--- config.mk ---
export PLATFORM = ihp-sg13g2
export DESIGN_NAME = neopix_bank_ctrl_flat
export DESIGN_NICKNAME = d
export VERILOG_FILES = /design/src/rtl/neopix_bank_ctrl_pkg.sv /design/src/rtl/neopix_bank_ctrl_if.sv /design/src/rtl/neopix_bank_ctrl_sat_counter.sv /design/src/rtl/neopix_bank_ctrl.sv /design/src/flat_wrapper.sv
export SDC_FILE = /design/constraint.sdc
export NUM_CORES = 1
export LEC_CHECK = 0
export BUFFER_PORTS_ARGS = -buffer_cell sg13g2_buf_2
export CORE_AREA = 25 25 89 92
export CTS_CLUSTER_DIAMETER = 40
export DETAILED_ROUTE_END_ITERATION = 8
export DIE_AREA = 0 0 114 117
export PLACE_DENSITY_LB_ADDON = 0.25
export SYNTH_ARGS = -nofsm -noshare
export SYNTH_HDL_FRONTEND = slang
export SYNTH_SLANG_ARGS = --single-unit
--- constraint.sdc ---
create_clock -name CLK -period 0.9 [get_ports CLK]
set_input_delay 0.18 -clock CLK [delete_from_list [all_inputs] [get_ports CLK]]
set_output_delay 0.18 -clock CLK [all_outputs]
set_load 0.005 [all_outputs]
--- src/rtl/neopix_bank_ctrl_pkg.sv ---
// neopix_pkg: shared state encoding, sizing helper and frame RAM word layout
// for the neopix bank controller slice.
package neopix_pkg;
    typedef enum logic [1:0] {IDLE, WRITING, PENDING} state_t;
    localparam int NUM_LEDS_DEF = 8;
    localparam int WORD_W = 24;
    localparam int G_LSB  = 16;
    localparam int R_LSB  = 8;
    localparam int B_LSB  = 0;
    localparam int CH_W   = 8;
    function automatic int cnt_w(input int n);
        return $clog2(n) + 1;
    endfunction
endpackage

--- src/rtl/neopix_bank_ctrl_if.sv ---
// neopix_bank_ctrl_if: SPI-writer / serializer side signals of the bank controller.
interface neopix_bank_ctrl_if #(
    parameter int CNT_W = neopix_pkg::cnt_w(neopix_pkg::NUM_LEDS_DEF),
    parameter int OVR_W = 8
);
    logic             wr_frame_start;
    logic             wr_frame_end;
    logic             wr_led_inc;
    logic             disp_latch;
    logic             wr_bank;
    logic             wr_allow;
    logic             rd_bank;
    logic [CNT_W-1:0] rd_count;
    logic             frame_pending;
    logic             swap_pulse;
    logic [OVR_W-1:0] ovr_count;
    modport master (
        output wr_frame_start, wr_frame_end, wr_led_inc, disp_latch,
        input  wr_bank, wr_allow, rd_bank, rd_count, frame_pending, swap_pulse, ovr_count
    );
    modport slave (
        input  wr_frame_start, wr_frame_end, wr_led_inc, disp_latch,
        output wr_bank, wr_allow, rd_bank, rd_count, frame_pending, swap_pulse, ovr_count
    );
endinterface

--- src/rtl/neopix_bank_ctrl_sat_counter.sv ---
// neopix_sat_counter: saturating up-counter with synchronous clear (clear wins over inc).
module neopix_sat_counter #(
    parameter int           W   = 4,
    parameter logic [W-1:0] MAX = '1
) (
    input  logic         clk,
    input  logic         rst,
    input  logic         clr_i,
    input  logic         inc_i,
    output logic [W-1:0] q_o
);
    logic [W-1:0] q_q, q_d;
    always_comb q_d = clr_i ? '0 : (inc_i && q_q != MAX) ? q_q + 1'b1 : q_q;
    always_ff @(posedge clk) q_q <= rst ? '0 : q_d;
    assign q_o = q_q;
endmodule

--- src/rtl/neopix_bank_ctrl.sv ---
// neopix_bank_ctrl: double-buffered LED frame bank scheduler; swaps only in the latch gap.
// Optional idle blanking is built when NEOPIX_BLANK_TIMEOUT_EN is defined.
module neopix_bank_ctrl
    import neopix_pkg::*;
#(
    parameter int NUM_LEDS = NUM_LEDS_DEF,
    parameter int CNT_W    = cnt_w(NUM_LEDS),
    parameter int OVR_W    = 8
`ifdef NEOPIX_BLANK_TIMEOUT_EN
  , parameter int TIMEOUT_CYCLES = 50000000
`endif
) (
    input logic               CLK,
    input logic               RST,
    neopix_bank_ctrl_if.slave bus
);
    state_t           state_q, state_d;
    logic             rd_bank_q, rd_bank_d, wr_bank_q, wr_bank_d, swap_q, swap_d;
    logic [CNT_W-1:0] rd_count_q, rd_count_d, wr_cnt;
    logic [OVR_W-1:0] ovr;
    logic             start, blank;
    assign start = bus.wr_frame_start;
    neopix_sat_counter #(.W(CNT_W), .MAX(CNT_W'(NUM_LEDS))) u_wr_cnt (
        .clk(CLK), .rst(RST), .clr_i(start),
        .inc_i(bus.wr_led_inc && state_q == WRITING), .q_o(wr_cnt)
    );
    neopix_sat_counter #(.W(OVR_W)) u_ovr (
        .clk(CLK), .rst(RST), .clr_i(1'b0),
        .inc_i(start && state_q == PENDING), .q_o(ovr)
    );
`ifdef NEOPIX_BLANK_TIMEOUT_EN
    localparam int TMO_W = $clog2(TIMEOUT_CYCLES + 1);
    logic [TMO_W-1:0] tmo;
    neopix_sat_counter #(.W(TMO_W), .MAX(TMO_W'(TIMEOUT_CYCLES))) u_tmo (
        .clk(CLK), .rst(RST), .clr_i(swap_d), .inc_i(1'b1), .q_o(tmo)
    );
    assign blank = tmo == TMO_W'(TIMEOUT_CYCLES);
`else
    assign blank = 1'b0;
`endif
    always_ff @(posedge CLK) begin
        if (RST) begin
            state_q    <= IDLE;
            rd_bank_q  <= 1'b0;
            wr_bank_q  <= 1'b1;
            rd_count_q <= '0;
            swap_q     <= 1'b0;
        end else begin
            state_q    <= state_d;
            rd_bank_q  <= rd_bank_d;
            wr_bank_q  <= wr_bank_d;
            rd_count_q <= rd_count_d;
            swap_q     <= swap_d;
        end
    end
    // A new start always wins: it restarts, or drops a pending frame before it can swap.
    always_comb begin
        swap_d     = state_q == PENDING && bus.disp_latch && !start;
        state_d    = start ? WRITING
                   : (state_q == WRITING && bus.wr_frame_end) ? PENDING
                   : swap_d ? IDLE : state_q;
        rd_bank_d  = swap_d ? wr_bank_q : rd_bank_q;
        wr_bank_d  = swap_d ? rd_bank_q : wr_bank_q;
        rd_count_d = swap_d ? wr_cnt : rd_count_q;
    end
    assign bus.wr_bank       = wr_bank_q;
    assign bus.rd_bank       = rd_bank_q;
    assign bus.wr_allow      = state_q == WRITING;
    assign bus.frame_pending = state_q == PENDING;
    assign bus.swap_pulse    = swap_q;
    assign bus.rd_count      = blank ? '0 : rd_count_q;
    assign bus.ovr_count     = ovr;
endmodule

--- src/flat_wrapper.sv ---
// flat-port wrapper written by rule: the top's interface ports become plain ports
module neopix_bank_ctrl_flat import neopix_pkg::*;
#(
    parameter int NUM_LEDS = NUM_LEDS_DEF,
    parameter int CNT_W    = cnt_w(NUM_LEDS),
    parameter int OVR_W    = 8

)
  (CLK, RST, bus_wr_frame_start, bus_wr_frame_end, bus_wr_led_inc, bus_disp_latch, bus_wr_bank, bus_wr_allow, bus_rd_bank, bus_rd_count, bus_frame_pending, bus_swap_pulse, bus_ovr_count);
  neopix_bank_ctrl_if #(.CNT_W(CNT_W), .OVR_W(OVR_W)) bus_i ();
  input logic CLK;
  input logic RST;
  input wire logic [$bits(bus_i.wr_frame_start)-1:0] bus_wr_frame_start;
  input wire logic [$bits(bus_i.wr_frame_end)-1:0] bus_wr_frame_end;
  input wire logic [$bits(bus_i.wr_led_inc)-1:0] bus_wr_led_inc;
  input wire logic [$bits(bus_i.disp_latch)-1:0] bus_disp_latch;
  output wire logic [$bits(bus_i.wr_bank)-1:0] bus_wr_bank;
  output wire logic [$bits(bus_i.wr_allow)-1:0] bus_wr_allow;
  output wire logic [$bits(bus_i.rd_bank)-1:0] bus_rd_bank;
  output wire logic [$bits(bus_i.rd_count)-1:0] bus_rd_count;
  output wire logic [$bits(bus_i.frame_pending)-1:0] bus_frame_pending;
  output wire logic [$bits(bus_i.swap_pulse)-1:0] bus_swap_pulse;
  output wire logic [$bits(bus_i.ovr_count)-1:0] bus_ovr_count;
  assign bus_i.wr_frame_start = bus_wr_frame_start;
  assign bus_i.wr_frame_end = bus_wr_frame_end;
  assign bus_i.wr_led_inc = bus_wr_led_inc;
  assign bus_i.disp_latch = bus_disp_latch;
  assign bus_wr_bank = bus_i.wr_bank;
  assign bus_wr_allow = bus_i.wr_allow;
  assign bus_rd_bank = bus_i.rd_bank;
  assign bus_rd_count = bus_i.rd_count;
  assign bus_frame_pending = bus_i.frame_pending;
  assign bus_swap_pulse = bus_i.swap_pulse;
  assign bus_ovr_count = bus_i.ovr_count;
  neopix_bank_ctrl #(.NUM_LEDS(NUM_LEDS), .CNT_W(CNT_W), .OVR_W(OVR_W)) u_core (.CLK(CLK), .RST(RST), .bus(bus_i));
endmodule
==> out/metrics.cfg, run 1 <==
[layout]
finish.utilization = 0.599
nFillCells = 228
nets = 175
drive_gt1_frac = 0.259
seq_area_um2 = 1030
antennaDiodeCount = 0
multi_input_area_um2 = 806
finish.cell_count_without_fillers = 170
syn2layout_area_growth_pct = 31.6

[yosys]
yosysSeqAreaShare = 0.555
yosys_most_used_dff = dfrbpq_1
yosysUniqueCellTypes = 24
avgSynthCellArea_um2 = 18.0
synth_seq_cells = 21
synth_area_um2 = 1850
syn_inst = 103
yosysWarnings = 1

[detailed_routing]
wl_um = 3280
metal3_length_um = 1430
first_pass_iters = 4
metal2_length_um = 1830
wire_per_inst_um = 19.3
vias = 841
ant_nets = 0
metal4_length_um = 28
via_per_inst = 4.95
drtIter0Drc = 60
drc_errors = 0

[setup_path]
rrSetupSlack_ns = -0.01
cp.required_ns = 0.98
crit_fanout = 5
worstSetupEndpointType = flip-flop
path_class = reg2reg
critPathArrivalTime_ns = 1.00
startpoint_type = flip-flop

[grt]
grt_pass1_wl_um = 5140
first_global_vias = 847
grt_max_degree = 9
grt_remaining_overflow = 0
antenna_found_initial = 0
track_usage = 0.0356

[timing]
setup_viol = 2
max_slew_margin = 0.912
fmax_mhz = 1090
final.setup.tns_ns = -0.0143
hold_viol = 0
slew_violations = 0
fin_ws_ns = -0.0140
worstMarginPinSlew_ns = 0.222
post-route-period-util = 1.02
skew_ns = 0.00406
drv_fanout = 0
period_needed_ns = 0.914
rsz0062_at_grt = yes

[cts]
clkLatencyLatePin_ns = 0.19
cts.path.max_buffers = 2
ctsHoldBuffers = 0
clk_pin_slew_ns = 0.06
root_buffer = buf_2
htreeDepth = 2
numCtsBuffers = 5
cts_tree = built
cts.sinks = 21

[power]
cellLeakagePower_uw = 0.111
p_int_uw = 1410
netSwitchingPower_uw = 246
p_clk_frac = 0.197
switching_share = 0.149
seq_power_share = 0.761
p_comb_frac = 0.042
power_density_nw_per_um2 = 677
peakVddDrop_v = 0.00294

[die]
tapCellCount = 0
core_um2 = 4070
die_h_um = 117
die-area_um2 = 13300
boundaryPins = 23
die_w_um = 114
start_util = 0.455
num_rows = 17

[status]
violations = negative setup slack
status = finished with violations

[place]
finalWeightedCongestion = 0.512
post-place-ws_ns = -0.0259
port-buffer-count = 22
placed_cells = 156
dp.final_hpwl_um = 2590

[worst_hold_path]
hp-class = in2reg

[job]
cap_violations = 0

cell usage after synthesis, types with 3 or more instances:
| cell | count | area, um2 |
|---|---|---|
| nand4_1 | 5 | 54.4 |
| and2_1 | 8 | 72.6 |
| nand2_1 | 9 | 65.3 |
| o21ai_1 | 3 | 27.2 |
| mux2_1 | 6 | 109 |
| xor2_1 | 3 | 43.5 |
| nor2_1 | 11 | 79.8 |
| inv_1 | 4 | 21.8 |
| dfrbpq_1 | 21 | 1030 |
| a21oi_1 | 9 | 81.6 |
| nor2b_1 | 4 | 36.3 |
| nor3_1 | 3 | 27.2 |
state kept, by name (all words and copies together), names as in the netlist:
name,cells
u_core.rd_count_q,4
u_core.state_q,2
u_core.u_wr_cnt.q_o,4
u_core.bus.rd_bank,1
u_core.bus.wr_bank,1
u_core.bus.swap_pulse,1
u_core.u_ovr.q_o,8
cell families after synthesis:
group,after synthesis,synth area share
other,1,0.00391
xor gates and xnor gates,3,0.0235
muxes,7,0.0695
buffers and inverters,6,0.0215
DFF,21,0.555
AOI/OAI and AO/OA,12,0.0587
and+or+nand+nor,53,0.268
cell type report:
cell class	instances	area share
tie	21	0.0625
clock buffer	5	0.0186
clock inverter	3	0.00669
timing repair buffer	41	0.150
multi-input combinational	75	0.330
sequential	21	0.423
inverter	4	0.00892
critical path: stages, from the launching register on:
cell and delay [ns]:
dfrbpq_1 0.19, nand4_1 0.18, nor4_2 0.22, and3_1 0.18, nor3_1 0.03
routing by layer:
metal / vias to the layer above / GRT usage / part of all wire
Metal5: - / 0 / 0
Metal4: 0 / 0 / 0.0085
Metal3: 6 / 0.0564 / 0.43
Metal2: 354 / 0.0887 / 0.56
Metal1: 481 / - / -
power by group through the flow:
| stage | Combinational [uW] | Clock (uW) | Sequential [uW] |
|---|---|---|---|
| after detailed placement | 55.8 | 0 | 1280 |
| final | 69.1 | 326 | 1260 |
| after global placement | 55.3 | 0 | 1280 |
| after floorplan | 31.9 | 0 | 1280 |
| after global routing | 78.2 | 371 | 1250 |
| after CTS | 59.7 | 339 | 1260 |
path summary, 6_finish.rpt:
path	from	end	cells after the start
hold reg to reg	u_core.u_ovr.q_o[6]	u_core.u_ovr.q_o[6]	2
setup / recovery	u_core.u_ovr.q_o[3]	u_core.u_ovr.q_o[5]	4
hold / removal	RST	u_core.state_q[0]	2
setup reg to reg	u_core.u_ovr.q_o[3]	u_core.u_ovr.q_o[5]	4
per-stage QoR:
| stage | area, um2 | power [uW] | hold WS (ns) |
|---|---|---|---|
| 3_5_place_dp | 2280 | 1340 | 0.306 |
| 2_1_floorplan | 2000 | 1310 | 0.275 |
| 3_3_place_gp | 2280 | 1340 | 0.306 |
| 4_1_cts | 2380 | 1650 | 0.157 |
| 5_1_grt | 2440 | 1700 | 0.149 |
| 6_report | 2440 | 1650 | 0.159 |
repair_timing:
| action | in CTS | in global routing |
|---|---|---|
| setup buffers | 4 | 2 |
| pin swaps | 1 | 4 |
| hold endpoints to repair | 0 | 0 |
| endpoints found under the setup margin | 15 | 17 |
| gates resized for setup | 4 | 9 |
layout by cell type (no fill, tap or decap), drive strengths merged:
cell	count
nor4	1
nor3	4
a21oi	9
nand3b	2
o21ai	3
buf	46
nor2b	5
nand2	9
or2	2
nand3	1
nand2b	2
dfrbpq	21
xor2	3
nand4	5
and2	8
mux2	7
nor2	11
and3	2
or4	1
tiehi	21
inv	7
Power figures use the tool's default switching activity.
==> run 2, diff against run 1 <==
Settings changed: REMOVE_ABC_BUFFERS set to 1.
==> run 2 against run 1 <==
Effect of this change: the run still ends with negative setup slack unresolved; clock power about the same; largest cell class unchanged; critical path type unchanged; non-clock buffer count grew 2; clock-buffer cell count unchanged; die area unchanged; sequential power is essentially flat; core utilization rose by 0.53 points; cell count increased by 1.2%; maximum frequency fell by 6.7%; critical path depth unchanged; clock skew is 0.0092 ns higher; largest power group unchanged; register-to-register slack worse by 0.07 ns; final area up 0.89%.
==> out/metrics.cfg, run 2 (synthesis gave the netlist of run 1 again) <==
[detailed_routing]
wl_um = 3470  ; was 3280 um
metal2_length_um = 1950  ; was 1830 um
metal3_length_um = 1490  ; was 1430 um
first_pass_iters = 4  ; unchanged
metal4_length_um = 32  ; was 28 um
via_per_inst = 5.03  ; was 4.95
wire_per_inst_um = 20.2  ; was 19.3 um
drtIter0Drc = 62  ; was 60
ant_nets = 0  ; unchanged
vias = 865  ; was 841
drc_errors = 0  ; unchanged

[die]
start_util = 0.455  ; unchanged
core_um2 = 4070  ; unchanged
boundaryPins = 23  ; unchanged
die-area_um2 = 13300  ; unchanged
die_w_um = 114  ; unchanged
die_h_um = 117  ; unchanged
tapCellCount = 0  ; unchanged
num_rows = 17  ; unchanged

[setup_path]
crit_fanout = 5  ; unchanged
crit_slowest_cell = nor4_2  ; unchanged
startpoint_type = flip-flop  ; unchanged
cpLargestDelayFamily = simple AND/OR/NAND/NOR gates  ; unchanged
crit_buf_inv = 0  ; unchanged
worstSetupEndpointType = flip-flop  ; unchanged
cp.required_ns = 0.99  ; was 0.98 ns
critPathArrivalTime_ns = 1.07  ; was 1.00 ns
cp_cell_sequence = nand4_1 -> nor4_2 -> and3_1 -> nor3_2  ; was nand4_1 -> nor4_2 -> and3_1 -> nor3_1
path_class = reg2reg  ; unchanged
crit_path_max_incr_delay_ns = 0.24  ; was 0.22 ns

[cts]
cts.path.max_buffers = 2  ; unchanged
clkLatencyLatePin_ns = 0.20  ; was 0.19 ns
cts_tree = built  ; unchanged
numCtsBuffers = 5  ; unchanged
cts.sinks = 21  ; unchanged
htreeDepth = 2  ; unchanged
clk_pin_slew_ns = 0.07  ; was 0.06 ns
root_buffer = buf_2  ; unchanged

[power]
cellLeakagePower_uw = 0.111  ; about the same
power_density_nw_per_um2 = 672  ; was 677 nW/um2
netSwitchingPower_uw = 246  ; about the same
switching_share = 0.149  ; about the same
p_clk_frac = 0.196  ; was 0.197
p_comb_frac = 0.044  ; was 0.042
p_int_uw = 1410  ; about the same
peakVddDrop_v = 0.00561  ; was 0.00294 V
seq_power_share = 0.760  ; was 0.761

[layout]
antennaDiodeCount = 0  ; unchanged
seq_area_um2 = 1030  ; unchanged
largest_reg_flops = 8  ; unchanged
drive_gt1_frac = 0.262  ; was 0.259
final_cell_mix = buf_2 (30), tiehi (21), dfrbpq_1 (19)  ; unchanged
mostFrequentLayoutCell = buf_2  ; unchanged
nets = 177  ; was 175
finish.cell_count_without_fillers = 172  ; was 170
multi_input_area_um2 = 813  ; was 806 um2
syn2layout_area_growth_pct = 32.8  ; was 31.6%
nFillCells = 227  ; was 228

[grt]
first_global_vias = 861  ; was 847
track_usage = 0.0383  ; was 0.0356
grt_pass1_wl_um = 5420  ; was 5140 um
grt_util_metal4 = 0  ; unchanged
top_usage_layer = Metal2  ; unchanged
grt_remaining_overflow = 0  ; unchanged
metal2_usage = 0.0964  ; was 0.0887
antenna_found_initial = 0  ; unchanged
use_metal3 = 0.0600  ; was 0.0564
grt_max_degree = 9  ; unchanged

[timing]
rsz0062_at_grt = yes  ; unchanged
setup_viol = 5  ; was 2
post-route-period-util = 1.09  ; was 1.02
fin_ws_ns = -0.0794  ; was -0.0140 ns
hold_viol = 0  ; unchanged
final.setup.tns_ns = -0.190  ; was -0.0143 ns
slew_violations = 0  ; unchanged
fmax_mhz = 1020  ; was 1090 MHz
max_slew_margin = 0.900  ; was 0.912
drv_fanout = 0  ; unchanged
period_needed_ns = 0.979  ; was 0.914 ns
skew_ns = 0.0132  ; was 0.00406 ns
worstMarginPinSlew_ns = 0.250  ; was 0.222 ns

[place]
finalWeightedCongestion = 0.505  ; was 0.512
placed_cells = 158  ; was 156
dp.final_hpwl_um = 2760  ; was 2590 um
port-buffer-count = 22  ; unchanged

[job]
cap_violations = 0  ; unchanged

[status]
violations = negative setup slack  ; unchanged
status = finished with violations  ; unchanged

[worst_hold_path]
hp-class = in2reg  ; unchanged

==> run 2: changes by cell type in the layout (fill, tap and decap cells not counted), sizes merged <==
cell and delta:
buf +2
==> run 2: power groups by stage <==
stage	Combinational, uW	Clock (uW)	Sequential [uW]
after floorplan	28.4	0	1280
after detailed placement	56.8	0	1280
final	72.0	324	1260
after CTS	61.1	340	1260
after global placement	56.2	0	1280
after global routing	81.2	381	1250
==> run 2: final timing paths <==
check        cells past startpoint  slack [ns]                  end                start
min                              2        0.15  u_core.u_ovr.q_o[7]                  RST
max reg2reg                      4       -0.08  u_core.u_ovr.q_o[5]  u_core.u_ovr.q_o[2]
max                              4       -0.08  u_core.u_ovr.q_o[5]  u_core.u_ovr.q_o[2]
min reg2reg                      2        0.33  u_core.u_ovr.q_o[6]  u_core.u_ovr.q_o[6]
==> run 2: final cells by class <==
cell class                      instances  area share
Tie cell                               21      0.0619
Multi-Input combinational cell         75       0.330
Timing Repair Buffer                   43       0.155
Clock buffer                            5      0.0184
Clock inverter                          3     0.00663
Inverter                                4     0.00884
Sequential cell                        21       0.419
==> run 2: repair_timing <==
item / in CTS / in global routing
gates resized for setup: 4 / 10
setup endpoints to repair: 12 / 16
setup buffers: 3 / 4
hold buffers: 0 / 0
hold endpoints to repair: 0 / 0
pin swaps: 4 / 5
==> run 2: per-stage QoR <==
| step | area [um2] | hold slack (ns) | total power, uW | setup slack, ns | utilization |
|---|---|---|---|---|---|
| 2_1_floorplan | 1980 | 0.236 | 1310 | -0.101 | - |
| 4_1_cts | 2390 | 0.135 | 1660 | -0.0289 | 0.587 |
| 6_report | 2460 | 0.150 | 1650 | -0.0794 | 0.605 |
| 5_1_grt | 2460 | 0.128 | 1720 | -0.164 | 0.605 |
| 3_5_place_dp | 2300 | 0.313 | 1340 | -0.0491 | 0.564 |
| 3_3_place_gp | 2300 | 0.300 | 1340 | -0.0633 | 0.564 |
==> run 2: worst register-to-register path: stages (launching register included) <==
cell and delay, ns:
dfrbpq_1 0.20, nand4_1 0.21, nor4_2 0.24, and3_1 0.19
nor3_2 0.03
==> run 2: layer usage <==
| metal | share of wire | up-vias |
|---|---|---|
| Metal1 | - | 481 |
| Metal3 | 0.43 | 4 |
| Metal5 | 0 | - |
| Metal4 | 0.0092 | 0 |
| Metal2 | 0.56 | 380 |
==> run 3, diff against run 2 <==
Settings changed: CAP_MARGIN set to 40, CORE_AREA 25 25 89 92 to 25 25 88 91, DIE_AREA 0 0 114 117 to 0 0 113 116, GPL_TIMING_DRIVEN set to 0.
Clock period 0.9 ns to 1.1 ns, I/O delays scaled along.
==> run 3 against run 2 <==
Effect of this change: hold slack improved by 0.029 ns; the run now ends clean; clock power decreased by 18%; maximum frequency decreased by 0.90%.
==> out/metrics.cfg, run 3 (synthesis gave the netlist of run 1 again) <==
[die]
start_util = 0.462  ; was 0.455
die-area_um2 = 13100  ; was 13300 um2
tapCellCount = 0  ; unchanged
num_rows = 17  ; unchanged
core_um2 = 4010  ; was 4070 um2
boundaryPins = 23  ; unchanged
die_h_um = 116  ; was 117 um
die_w_um = 113  ; was 114 um

[place]
placed_cells = 144  ; was 158
port-buffer-count = 22  ; unchanged
dp.final_hpwl_um = 2510  ; was 2760 um
finalWeightedCongestion = 0.497  ; was 0.505

[timing]
fmax_mhz = 1010  ; was 1020 MHz
skew_ns = 0.0132  ; about the same
hold_viol = 0  ; unchanged
drv_fanout = 0  ; unchanged
slew_violations = 0  ; unchanged
setup_viol = 0  ; was 5
post-route-period-util = 0.898  ; was 1.09
rsz0062_at_grt = no  ; was yes
period_needed_ns = 0.988  ; was 0.979 ns
final.setup.tns_ns = 0  ; was -0.190 ns
worstMarginPinSlew_ns = 0.212  ; was 0.250 ns
holdWs_ns = 0.178  ; was 0.150 ns
max_slew_margin = 0.916  ; was 0.900

[power]
cellLeakagePower_uw = 0.112  ; was 0.111 uW
power_uw = 1340  ; was 1650 uW
power_density_nw_per_um2 = 578  ; was 672 nW/um2
peakVddDrop_v = 0.00247  ; was 0.00561 V

[cts]
cts_tree = built  ; unchanged
cts.sinks = 21  ; unchanged
cts.path.max_buffers = 2  ; unchanged
clk_pin_slew_ns = 0.07  ; about the same
numCtsBuffers = 5  ; unchanged
ctsHoldBuffers = 0  ; unchanged
root_buffer = buf_2  ; unchanged
clkLatencyLatePin_ns = 0.20  ; about the same
htreeDepth = 2  ; unchanged

[setup_path]
startpoint_type = flip-flop  ; unchanged
critPathArrivalTime_ns = 1.07  ; about the same
crit_slowest_cell = dfrbpq_1  ; was nor4_2
cpLargestDelayFamily = simple AND/OR/NAND/NOR gates  ; unchanged
r2r_cells = 5  ; was 4
cp_cell_sequence = nand4_1 -> buf_2 -> nor4_2 -> and3_1 -> nor3_1  ; was nand4_1 -> nor4_2 -> and3_1 -> nor3_2
worstSetupEndpointType = flip-flop  ; unchanged
crit_fanout = 5  ; unchanged
crit_buf_inv = 1  ; was 0
cp.depth = 5  ; was 4
cp.required_ns = 1.19  ; was 0.99 ns
crit_path_max_incr_delay_ns = 0.24  ; about the same
path_class = reg2reg  ; unchanged

[detailed_routing]
drc_errors = 0  ; unchanged
wl_um = 3170  ; was 3470 um
wire_per_inst_um = 20.1  ; was 20.2 um
vias = 810  ; was 865
ant_nets = 0  ; unchanged
drtIter0Drc = 45  ; was 62
via_per_inst = 5.13  ; was 5.03
first_pass_iters = 2  ; was 4

[layout]
antennaDiodeCount = 0  ; unchanged
syn2layout_area_growth_pct = 24.8  ; was 32.8%
final_cell_mix = buf_2 (28), dfrbpq_1 (21), tiehi (21)  ; was buf_2 (30), tiehi (21), dfrbpq_1 (19)
drive_gt1_frac = 0.222  ; was 0.262
nets = 163  ; was 177
finish.cell_count_without_fillers = 158  ; was 172
mostFrequentLayoutCell = buf_2  ; unchanged
finish.utilization = 0.577  ; was 0.605
largest_reg_flops = 8  ; unchanged

[grt]
grt_remaining_overflow = 0  ; unchanged
antenna_found_initial = 0  ; unchanged
first_global_vias = 803  ; was 861
grt_pass1_wl_um = 5200  ; was 5420 um
grt_max_degree = 9  ; unchanged
track_usage = 0.0362  ; was 0.0383

[worst_hold_path]
hp-class = in2reg  ; unchanged
hold_path_depth = 2  ; unchanged

[status]
status = finished clean  ; was finished with violations

[job]
cap_violations = 0  ; unchanged

## run 3: cell count changes in the layout (fill, tap and decap cells not counted), sizes merged
cell | before | now
buf | 48 | 34
## run 3: worst register-to-register path: cells and delay by family (launching register included)
family | cells | stage delay, ns
buf+inv | 1 | 0.11
flops | 1 | 0.24
simple gates | 4 | 0.54
## run 3: worst paths after layout
path / start / end / slack, ns
worst max-delay path: u_core.u_ovr.q_o[1] / u_core.u_ovr.q_o[5] / 0.11
worst min-delay path: RST / u_core.bus.swap_pulse / 0.18
worst max register to register: u_core.u_ovr.q_o[1] / u_core.u_ovr.q_o[5] / 0.11
worst min register to register: u_core.u_ovr.q_o[6] / u_core.u_ovr.q_o[6] / 0.32
## run 3: power breakdown
group	internal (uW)	switching, uW
Sequential	1020	4.64
Clock	99.1	166
Combinational	17.4	26.8
Total	1140	197
## run 3: area by class of cell
| class | instances | area [um2] |
|---|---|---|
| Fill cell | 235 | 1700 |
| Tie cell | 21 | 152 |
| Multi-Input combinational cell | 75 | 782 |
| Inverter | 4 | 21.8 |
| Clock inverter | 3 | 16.3 |
| Clock buffer | 5 | 45.4 |
| Sequential cell | 21 | 1030 |
| Timing Repair Buffer | 29 | 267 |
## run 3: what timing repair did
| item | 4_1_cts | 5_1_grt |
|---|---|---|
| pin swaps | 1 | 1 |
| setup buffers | 2 | 4 |
| setup endpoints to repair | 6 | 5 |
| resized for setup | 0 | 1 |
## run 3: metal layers
metal / global-route usage / vias to the layer above / wire length, um
Metal5: 0 / - / 0
Metal2: 0.0942 / 356 / 1820
Metal4: 0 / 0 / 19
Metal3: 0.0546 / 2 / 1330
Metal1: - / 452 / -
## run 3: metrics by stage
step / instance area (um2) / worst slack (ns)
detailed placement: 2190 / -0.0295
global route: 2310 / 0.0188
global placement: 2180 / -0.0171
CTS: 2270 / 0.0433
finish: 2310 / 0.112
floorplan: 1980 / 0.0989
